## src/rtl/cwc_trace_reader.sv

```systemverilog
// rtl/cwc_trace_reader.sv - ChipWatcher trace buffer read-back onto the JTAG trace scan chain
module cwc_trace_reader #(
    parameter int DATA_W = 8,
    parameter int ADDR_W = 16,
    parameter int DEPTH  = 1024
) (
    input  logic              jtck,
    input  logic              jrstn,
    input  logic [1:0]        jscan,
    input  logic              jshift,
    input  logic              jupdate,
    output logic              jtdo,
    input  logic              capt_done,
    input  logic [ADDR_W-1:0] capt_ptr,
    output logic              rd_ce,
    output logic [ADDR_W-1:0] rd_addr,
    input  logic [DATA_W-1:0] rd_data,
    output logic              busy,
    output logic              done
);
    localparam int CNT_W = $clog2(DEPTH + 1);
    localparam int BIT_W = $clog2(DATA_W);
    localparam logic [ADDR_W-1:0] LAST_ADDR = ADDR_W'(DEPTH - 1);
    localparam logic [CNT_W-1:0]  DEPTH_CNT = CNT_W'(DEPTH);
    localparam logic [BIT_W-1:0]  LAST_BIT  = BIT_W'(DATA_W - 1);

    typedef enum logic [1:0] {IDLE, PRIME, SHIFT, DONE} state_t;

    state_t              state_q;
    logic                jtdo_q, rd_ce_q, rd_pend_q, busy_q, done_q, nxt_valid_q;
    logic [ADDR_W-1:0]   rd_addr_q, rd_ptr_q;
    logic [DATA_W-1:0]   shreg_q, nxt_q;
    logic [CNT_W-1:0]    fetch_left_q, word_left_q;
    logic [BIT_W-1:0]    bitcnt_q;

    logic                sel, shift_en, arm, fetch_go;
    logic [ADDR_W-1:0]   start_ptr_d, rd_ptr_inc;
    logic                unused_jscan0;

    assign unused_jscan0 = jscan[0];
    assign sel           = jscan[1];
    assign shift_en      = sel & jshift;
    assign arm           = jupdate & sel & capt_done;
    assign start_ptr_d   = (capt_ptr == LAST_ADDR) ? '0 : capt_ptr + ADDR_W'(1);
    assign rd_ptr_inc    = (rd_ptr_q == LAST_ADDR) ? '0 : rd_ptr_q + ADDR_W'(1);
    // At most one read outstanding: issued (rd_ce_q) or awaiting capture (rd_pend_q)
    assign fetch_go      = busy_q & ~nxt_valid_q & (fetch_left_q != '0) & ~rd_ce_q & ~rd_pend_q;

    always_ff @(posedge jtck or negedge jrstn) begin
        if (!jrstn) begin
            state_q      <= IDLE;
            jtdo_q       <= 1'b0;
            rd_ce_q      <= 1'b0;
            rd_pend_q    <= 1'b0;
            rd_addr_q    <= '0;
            rd_ptr_q     <= '0;
            busy_q       <= 1'b0;
            done_q       <= 1'b0;
            nxt_valid_q  <= 1'b0;
            nxt_q        <= '0;
            shreg_q      <= '0;
            fetch_left_q <= '0;
            word_left_q  <= '0;
            bitcnt_q     <= '0;
        end else begin
            rd_ce_q   <= 1'b0;
            rd_pend_q <= rd_ce_q;
            if (arm) begin
                // First fetch goes out on the arm edge so SHIFT is reached 3 cycles later
                state_q      <= PRIME;
                busy_q       <= 1'b1;
                done_q       <= 1'b0;
                jtdo_q       <= 1'b0;
                nxt_valid_q  <= 1'b0;
                rd_pend_q    <= 1'b0;
                rd_ce_q      <= 1'b1;
                rd_addr_q    <= start_ptr_d;
                rd_ptr_q     <= (start_ptr_d == LAST_ADDR) ? '0 : start_ptr_d + ADDR_W'(1);
                fetch_left_q <= DEPTH_CNT - CNT_W'(1);
                word_left_q  <= DEPTH_CNT;
                bitcnt_q     <= '0;
            end else begin
                if (fetch_go) begin
                    rd_ce_q      <= 1'b1;
                    rd_addr_q    <= rd_ptr_q;
                    rd_ptr_q     <= rd_ptr_inc;
                    fetch_left_q <= fetch_left_q - CNT_W'(1);
                end
                if (rd_pend_q) begin
                    nxt_q       <= rd_data;
                    nxt_valid_q <= 1'b1;
                end
                case (state_q)
                    IDLE: jtdo_q <= 1'b0;
                    PRIME: begin
                        if (nxt_valid_q) begin
                            shreg_q     <= nxt_q;
                            jtdo_q      <= nxt_q[0];
                            nxt_valid_q <= 1'b0;
                            bitcnt_q    <= '0;
                            state_q     <= SHIFT;
                        end
                    end
                    SHIFT: begin
                        if (shift_en) begin
                            if (bitcnt_q == LAST_BIT) begin
                                word_left_q <= word_left_q - CNT_W'(1);
                                if (word_left_q == CNT_W'(1)) begin
                                    state_q <= DONE;
                                    busy_q  <= 1'b0;
                                    done_q  <= 1'b1;
                                    jtdo_q  <= 1'b0;
                                    shreg_q <= '0;
                                end else begin
                                    shreg_q     <= nxt_q;
                                    jtdo_q      <= nxt_q[0];
                                    nxt_valid_q <= 1'b0;
                                    bitcnt_q    <= '0;
                                end
                            end else begin
                                shreg_q  <= shreg_q >> 1;
                                jtdo_q   <= shreg_q[1];
                                bitcnt_q <= bitcnt_q + BIT_W'(1);
                            end
                        end
                    end
                    default: jtdo_q <= 1'b0;
                endcase
            end
        end
    end

    assign jtdo    = jtdo_q;
    assign rd_ce   = rd_ce_q;
    assign rd_addr = rd_addr_q;
    assign busy    = busy_q;
    assign done    = done_q;
endmodule

```

## config.mk

```make
export PLATFORM = asap7
export DESIGN_NAME = cwc_trace_reader
export DESIGN_NICKNAME = d
export VERILOG_FILES = /design/src/rtl/cwc_trace_reader.sv
export SDC_FILE = /design/constraint.sdc
export NUM_CORES = 1
export LEC_CHECK = 0
export ABC_AREA = 1
export BUFFER_PORTS_ARGS = -buffer_cell BUFx2_ASAP7_75t_R
export CORE_ASPECT_RATIO = 1.5
export CORE_UTILIZATION = 61
export CORNER = BC
export DETAILED_ROUTE_END_ITERATION = 10
export PLACE_DENSITY_LB_ADDON = 0.2
export SLEW_MARGIN = 20
export SYNTH_ARGS = -nofsm -noshare
export SYNTH_HDL_FRONTEND = slang
export SYNTH_SLANG_ARGS = --single-unit
```

## constraint.sdc

```tcl
# times in ps, capacitances in fF
create_clock -name jtck -period 320 [get_ports jtck]
set_clock_uncertainty 20 [all_clocks]
set_input_delay 48 -clock jtck [delete_from_list [all_inputs] [get_ports jtck]]
set_output_delay 48 -clock jtck [all_outputs]
set_load 10 [all_outputs]
```

== Word level (Yosys, flattened, before mapping) ==
Index checks and enable logic that the tools add are counted.

* Bits in writable memories: 0
* Flip-flop bits (word level): 81
* Output and inout bits: 20
* Bits in latches: 0
* Memories: 0
* ROM bits: 0
* Logic and storage cells: 116
* Input port bits: 31

* Bitwise gates (word level): 11
* Shift operators: 0
* Divide/modulo/power cells: 0
* Magnitude comparators: 0
* Reductions and logical operators: 15
* Muxes and demuxes: 56
* Add/subtract/negate cells: 6
* Equality and inequality tests: 14
* Multiply operators: 0

{| class="wikitable"
|+ Operators with widths
! operator !! count
|-
| 16-bit two-way mux || 7
|-
| 11-bit two-way mux || 6
|-
| 16-bit by 1-bit adder with 16-bit output (second input constant) || 3
|-
| 16-bit by 10-bit equality test with 1-bit output (second input constant) || 3
|-
| 8-bit two-way mux || 4
|-
| 1-bit two-way mux || 24
|-
| 11-bit by 1-bit subtractor with 11-bit output (second input constant) || 2
|-
| 8-bit case mux with 2 select lines || 1
|-
| 3-bit two-way mux || 5
|-
| 3-bit != test (second input constant) || 4
|-
| 4-bit AND reduction || 3
|-
| 2-bit nonzero test || 6
|-
| 11-bit by 1-bit equality test with 1-bit output (second input constant) || 1
|-
| 11-bit nonzero test || 1
|-
| 2-bit two-way mux || 5
|-
| 1-bit bitwise AND || 7
|-
| 3-bit case mux with 2 select lines || 1
|-
| 5-bit AND reduction || 1
|-
| 2-bit != test (second input constant) || 2
|-
| 4-bit != test (second input constant) || 1
|-
| 1-bit inverter || 4
|-
| 1-bit case mux with 2 select lines || 2
|-
| 2-bit case mux with 2 select lines || 1
|-
| 2-bit AND reduction || 2
|-
| 6 further kinds || 6
|}

== Depth between registers and ports, before layout ==
Gate-level depths: netlist of run 1.

* Depth after elaboration: 7
* Mapped depth: 13
* Depth with buffers taken out: 12

== Least setup slack after synthesis of run 1 ==
No wires, ideal clock.

* Path kind: reg2reg
* Start point: reg bitcnt_q[0]
* End point: reg word_left_q[4]
* Path buffers: 0
* Setup slack: 71.8 ps
* Setup time: 15.0 ps
* Required time: 285.0 ps
* Period minus slack after synthesis: 248.2 ps
* Arrival: 213.2 ps
* Stages on the path, launching flop included: 9
* Cell sequence: DFFASRHQNx1 > NOR2x2 > NAND2x1 > OR4x1 > NOR2x1 > AND3x1 > AND2x2 > XOR2x2 > NOR2x1

* Longest elaborated chain between the ends: 3

{| class="wikitable"
|+ Ends and longest elaborated chain
! what !! RTL line !! source
|-
| start: declaration || 34 || <nowiki>logic [BIT_W-1:0] bitcnt_q;</nowiki>
|-
| start signal: assignment || 123 || <nowiki>bitcnt_q <= bitcnt_q + BIT_W'(1);</nowiki>
|-
| 3-bit equality test || 106 || <nowiki>if (bitcnt_q == LAST_BIT) begin</nowiki>
|-
| 2-bit nonzero test (no source line) || -- ||
|-
| 3-bit AND reduction (no source line) || -- ||
|-
| end signal: assignment || 107 || <nowiki>word_left_q <= word_left_q - CNT_W'(1);</nowiki>
|-
| end: declaration || 33 || <nowiki>logic [CNT_W-1:0] fetch_left_q, word_left_q;</nowiki>
|}

No other way between the ends.
A chain may end at the register's enable or synchronous reset.

== Final worst setup path of run 1 ==
* Start point: reg fetch_left_q[0]
* End point: reg rd_ptr_q[8]

* Longest elaborated chain between the ends: 5

{| class="wikitable"
|+ Ends and longest elaborated chain
! what !! RTL line !! source
|-
| start: declaration || 33 ||
|-
| start signal: assignment || 79 || <nowiki>fetch_left_q <= DEPTH_CNT - CNT_W'(1);</nowiki>
|-
| start signal: assignment || 87 || <nowiki>fetch_left_q <= fetch_left_q - CNT_W'(1);</nowiki>
|-
| 11-bit nonzero test || 47 || <nowiki>assign fetch_go = busy_q & ~nxt_valid_q & (fetch_left_q != '0) & ~rd_ce_q & ~rd_pend_q;</nowiki>
|-
| 1-bit bitwise AND (3 in a row) || 47 ||
|-
| 2-bit nonzero test (no source line) || -- ||
|-
| end signal: assignment || 78 || <nowiki>rd_ptr_q <= (start_ptr_d == LAST_ADDR) ? '0 : start_ptr_d + ADDR_W'(1);</nowiki>
|-
| end signal: assignment || 86 || <nowiki>rd_ptr_q <= rd_ptr_inc;</nowiki>
|-
| end: declaration || 31 || <nowiki>logic [ADDR_W-1:0] rd_addr_q, rd_ptr_q;</nowiki>
|}

No other way between the ends.

==> results of run 1 <==
==> synth_stat cells <==
| cell | n |
|---|---|
| AND2x2 | 19 |
| AND2x4 | 1 |
| AND3x1 | 20 |
| AND3x2 | 2 |
| AND4x1 | 7 |
| AND5x1 | 3 |
| AO21x1 | 35 |
| AO221x1 | 9 |
| AO22x1 | 3 |
| AO32x1 | 3 |
| AOI21x1 | 23 |
| AOI221x1 | 3 |
| AOI22x1 | 10 |
| BUFx2 | 15 |
| BUFx3 | 3 |
| BUFx6f | 1 |
| DFFASRHQNx1 | 80 |
| INVx1 | 84 |
| INVx2 | 4 |
| INVx3 | 2 |
| NAND2x1 | 70 |
| NAND2x2 | 6 |
| NAND3x1 | 12 |
| NOR2x1 | 60 |
| NOR2x2 | 7 |
| NOR3x1 | 2 |
| OA211x2 | 4 |
| OA21x2 | 33 |
| OAI21x1 | 24 |
| OAI22x1 | 7 |
| OR2x2 | 6 |
| OR3x1 | 2 |
| OR4x1 | 3 |
| OR5x1 | 1 |
| TIEHIx1 | 1 |
| XNOR2x1 | 1 |
| XNOR2x2 | 1 |
| XOR2x2 | 12 |
==> per-stage QoR <==
stage                     hold slack (ps)  worst slack (ps)  total power [mW]
after floorplan                     11.10             71.78             1.549
final                               3.744             37.55             1.936
after global placement              17.94             42.68             1.678
after detailed placement            19.47             41.29             1.696
after global routing                1.585             28.64             1.998
after CTS                           2.548             37.97             1.934
==> power breakdown <==
group	total (mW)	internal, mW	switching (mW)
Sequential	0.689	0.556	0.133
Clock	0.242	0.0999	0.142
Combinational	1.00	0.398	0.606
==> worst max-delay path, stage by stage, from the launching register on <==
cell	delay [ps]
DFFASRHQNx1	51
AND3x1	24
AND3x2	26
NAND2x1	14
OAI21x1	32
INVx1	35
BUFx3	29
AO21x1	18
OA211x2	26
==> placed cells by master, fill, tap and decap left out, drive strengths merged, types with 6 or more instances in the layout <==
master	n
AND2	20
DFFASRHQN	80
BUF	76
AO21	35
XOR2	12
AND3	22
AO221	9
NOR2	67
OAI22	7
OR2	6
AND4	7
AOI21	23
AOI22	10
OAI21	24
NAND3	12
OA21	33
INV	96
TIEHI	80
NAND2	76
==> path summary, 6_finish.rpt <==
| check | end | start | depth (start not counted) |
|---|---|---|---|
| hold reg to reg | fetch_left_q[2] | fetch_left_q[2] | 1 |
| hold / removal | rd_ptr_q[0] | capt_ptr[0] | 3 |
| min in group asynchronous | nxt_q[1] | jrstn | 2 |
| setup / recovery | rd_ptr_q[8] | fetch_left_q[0] | 8 |
| max in group asynchronous | word_left_q[9] | jrstn | 3 |
| setup reg to reg | rd_ptr_q[8] | fetch_left_q[0] | 8 |
==> per-layer routing <==
metal,wire length [um],up-vias
M1,-,2101
M2,453,3020
M3,826,246
M4,93,40
M5,41,0
M6,0,0
M7,0,-
==> cell type report <==
type	count	area share
inverters	90	0.04561
clock inverters	6	0.005742
well taps	100	0.03281
clock buffers	10	0.01296
flip-flops and latches	80	0.3413
repair buffers	66	0.05808
multi-input cells	389	0.4642
tie cells	80	0.03938
==> flip-flops by register name, indices dropped and copies added (netlist names) <==
name          cells
rd_ptr_q         16
rd_pend_q         1
shreg_q           7
rd_ce             1
word_left_q      11
fetch_left_q     11
busy              1
nxt_valid_q       1
rd_addr          16
jtdo              1
bitcnt_q          3
nxt_q             8
state_q           2
done              1
==> cells by family (layout without fill, tap and decap cells) <==
logic type	after synthesis	in the layout	share of synthesized area
AND/OR/NAND/NOR	221	221	0.2781
AO/OA/AOI/OAI	154	154	0.2271
buffers and inverters	109	172	0.07198
flip-flops	80	80	0.3930
XOR/XNOR	14	14	0.02928
other	1	80	0.0005668
==> metrics, run 1 <==
Clock Sink Count=80; Top Usage Layer GRT=M3; core area=between 100 and 150 um^2; CP required=about 340 ps; maxcap violations=0; top-area cell type share of the netlist area=0.3930; WL final=roughly 1.4 mm; largest net degree at the start of global routing=50; Max Transition Viols Final=0; Iter 0 DRT Violations=~140; Global Route M2 Usage=0.2009; Max Root-Sink Buffers=2; post-CTS sizing=0; I/O pin total=51; Hold Buf Count CTS=9; global-route wire length before repair=2.394 mm; fin crit share=0.8826; M4 usage=0.02023; post-CTS setup buffer count=0; Multi-input gate area=roughly 41 um^2; GRT Residual Overflow=0; PD cells=about 22000 nW/um^2; flop2flop setup slack=38 ps; via count of the first global-routing pass=around 5400; maximum fanout along the worst path=8; Crit. End Element=register; final instance area=88.87 um^2; Cell Area, Synth=between 70 and 80 um^2; Synth area leaders=DFFASRHQNx1 39%, NAND2x1 7.9%, NOR2x1 6.8%, INVx1 4.8%, OA21x2 4.4%; share of layout cells above drive strength 1=0.2483; CTS clk-pin slew, worst paths=21 ps; Static Leak=roughly 44 nW; antenna viol nets, final=0; CTS Buf Count=9; Initial Util=0.6264; final net count=around 750; All-Layer GR Usage=0.1032; M3 usage=0.2454; Synth-to-Final Area Change=15.15%; post-synthesis sequential area ratio=0.3930; Synth cell types=38; PortBufs=49; average routed wire per standard cell=1.724 um; Synth Area per Inst=around 0.13 um^2; yosys warns=1; Clk Latency, worst-skew pair=approximately 48 ps; CTS tree=built; setup_tns=0 ps; Cell Area, Placed=slightly below 90 um^2; Slew @ Worst Pin=approximately 110 ps; cell taking the most area after synthesis=DFFASRHQNx1; Worst setup SP type=register; Final Util=0.7213; Crit Path Category=reg -> reg; FMAX=about 3.5 GHz; H-tree level count=3; Die ar.=~180 um^2; via count=between 5000 and 6000; unrepaired setup endpoints after global routing=false; relative slew slack=0.6535; post-synthesis register bit count=80; Vias/cell=~6.6; arrival time worst endpoint=just over 300 ps; endpoints failing hold=0; DRC=0; register area=just over 30 um^2; Fillers=681; dpl hpwl=around 1.1 mm; drt first pass iters=4; outcome=complete, no violations; GPL Wtd Cong=around 0.55; Tmin final=282.4 ps; Max IR drop VDD=approximately 6700 uV; placed insts=796; hold crit path type=in -> reg; clock root buffer=BUFx4; Rows=50; Setup violations, final=0; ant diodes=0; Post-Syn Instances=between 500 and 600; die extent in x=~11 um; die height=15.78 um; Finished Layout Cells=about 820
Power figures use the tool's default switching activity.
==> inputs of run 2 (changes only) <==
--- a/config.mk
+++ b/config.mk
@@ -6,9 +6,10 @@
 export NUM_CORES = 1
 export LEC_CHECK = 0
 export ABC_AREA = 1
+export ABC_CLOCK_PERIOD_IN_PS = 320
 export BUFFER_PORTS_ARGS = -buffer_cell BUFx2_ASAP7_75t_R
-export CORE_ASPECT_RATIO = 1.5
-export CORE_UTILIZATION = 61
+export CORE_ASPECT_RATIO = 1.75
+export CORE_UTILIZATION = 50
 export CORNER = BC
 export DETAILED_ROUTE_END_ITERATION = 10
 export PLACE_DENSITY_LB_ADDON = 0.2
==> run 2 against run 1 <==
Compared with the run above: the flow now finishes with violations (hold timing); combinational power about the same; via count increased by 0.87%; sequential share of layout area decreased by 0.35 points; register-to-register slack about the same.
==> metrics, run 2 (same netlist as run 1, synthesis figures left out) <==
maximum fanout along the worst path=18; dpl hpwl=about 1.2 mm; Vias/cell=approximately 6.5; arrival time worst endpoint=297 ps; relative slew slack=0.5062; Clock Sink Count=80; largest net degree at the start of global routing=43; unrepaired setup endpoints after global routing=false; critical path's largest stage delay=52 ps; WL final=about 1.5 mm; GPL Wtd Cong=approximately 0.58; I/O pin total=51; die extent in x=~11 um; core area=~150 um^2; share of layout cells above drive strength 1=0.2524; most frequent cells in the layout=84 x INVx1, 80 x DFFASRHQNx1, 80 x TIEHIx1, 70 x NAND2x1, 60 x NOR2x1; outcome=finished, violations left; drt first pass iters=4; CTS Buf Count=9; DRC=0; CP required=335 ps; endpoints failing hold=2; Max IR drop VDD=around 5900 uV; H-tree level count=3; Slowest cell on crit path=DFFASRHQNx1; fin crit share=0.8834; CP Cell Sequence=AND3x1, AND3x2, NAND2x1, OAI21x1, NAND2x2, INVx2, AO22x1, AO21x1; global-route wire length before repair=about 2.5 mm; final net count=roughly 750; All-Layer GR Usage=0.09193; setup_tns=0 ps; antenna viol nets, final=0; final hold slack=-0.9324 ps; GRT Residual Overflow=0; clock root buffer=BUFx4; average routed wire per standard cell=between 1.5 and 2 um; Static Leak=44.25 nW; Max Root-Sink Buffers=2; M2 WL=480 um; Synth-to-Final Area Change=16.34%; post-CTS sizing=0; M3 wire len=approximately 890 um; Crit. End Element=register; WL M4=89 um; Iter 0 DRT Violations=54; Setup violations, final=0; Max Transition Viols Final=0; FMAX=roughly 3.5 GHz; Tmin final=282.7 ps; via count=~5500; ant diodes=0; die height=about 18 um; PortBufs=49; Rows=60; DR top layer=M5; via count of the first global-routing pass=approximately 5400; Slew @ Worst Pin=158.0 ps; placed insts=819; Initial Util=0.5099; PD cells=around 22000 nW/um^2; Crit Path Category=reg -> reg; Die ar.=~210 um^2; Worst setup SP type=register; failing checks=hold timing; hold crit path type=in -> async; CTS clk-pin slew, worst paths=approximately 23 ps; maxcap violations=0; Finished Layout Cells=~850; most common cell after layout, fill and taps aside=INVx1; CTS tree=built; Clk Latency, worst-skew pair=50 ps; post-CTS setup buffer count=0
## run 2: cell count changes in the layout (fill, tap and decap cells not counted)
cell          change
BUFx12            -1
BUFx2             +1
BUFx3             +5
BUFx6f            -2
CKINVDCx6p67      +1
INVx3             +1
INVx4             -2
INVx5             +1
## run 2: area by class of cell
type,instances,area (um^2)
clock buffers,9,0.9185
clock inverters,7,0.8602
fillers,838,61.56
inverters,90,4.053
multi-input cells,389,41.25
flip-flops and latches,80,30.33
well taps,120,3.499
tie cells,80,3.499
repair buffers,70,5.380
## run 2: metal layers
metal,GRT usage,vias up
M7,0,-
M6,0,0
M5,0.02676,0
M4,0.01873,45
M3,0.2197,235
M2,0.1757,3065
M1,-,2109
## run 2: worst max-delay path: cells and delay by family (launching register included)
| family | cells | cell delay [ps] |
|---|---|---|
| AOI/OAI and AO/OA | 3 | 62 |
| buffers and inverters | 1 | 38 |
| DFF | 1 | 52 |
| and+or+nand+nor | 4 | 89 |
## run 2: power by group
group          internal, mW  leakage (nW)  switching [mW]
combinational         0.402          33.7           0.607
sequential            0.556          9.38           0.132
clock                0.0833          1.18           0.151
## run 2: metrics by stage
stage                     setup slack, ps  power (mW)    util  area, um^2  hold slack [ps]
after global placement              43.19       1.690  0.5767       87.28            18.01
after floorplan                     71.78       1.549       -       80.63            11.10
after global routing                28.06       1.996  0.5933       89.78           0.2186
after detailed placement            40.61       1.706  0.5767       87.28            19.14
after CTS                           39.44       1.936  0.5923       89.64            1.439
final                               37.30       1.931  0.5933       89.78          -0.9324
## run 2: path summary, 6_finish.rpt
| kind | start | cells past startpoint | slack [ps] | end |
|---|---|---|---|---|
| hold / removal | jrstn | 1 | -0.9 | nxt_q[2] |
| setup reg to reg | fetch_left_q[0] | 8 | 37 | rd_addr[15] |
| setup / recovery | fetch_left_q[0] | 8 | 37 | rd_addr[15] |
| hold reg to reg | fetch_left_q[2] | 1 | 19 | fetch_left_q[2] |
| min in group jtck | rd_data[2] | 3 | 2 | nxt_q[2] |
| max in group asynchronous | jrstn | 2 | 202 | word_left_q[2] |
## run 2: repair_timing
| item | in CTS | in global routing |
|---|---|---|
| hold endpoints to repair | 8 | 2 |
| endpoints found under the setup margin | 0 | 0 |
| hold buffers | 8 | 2 |
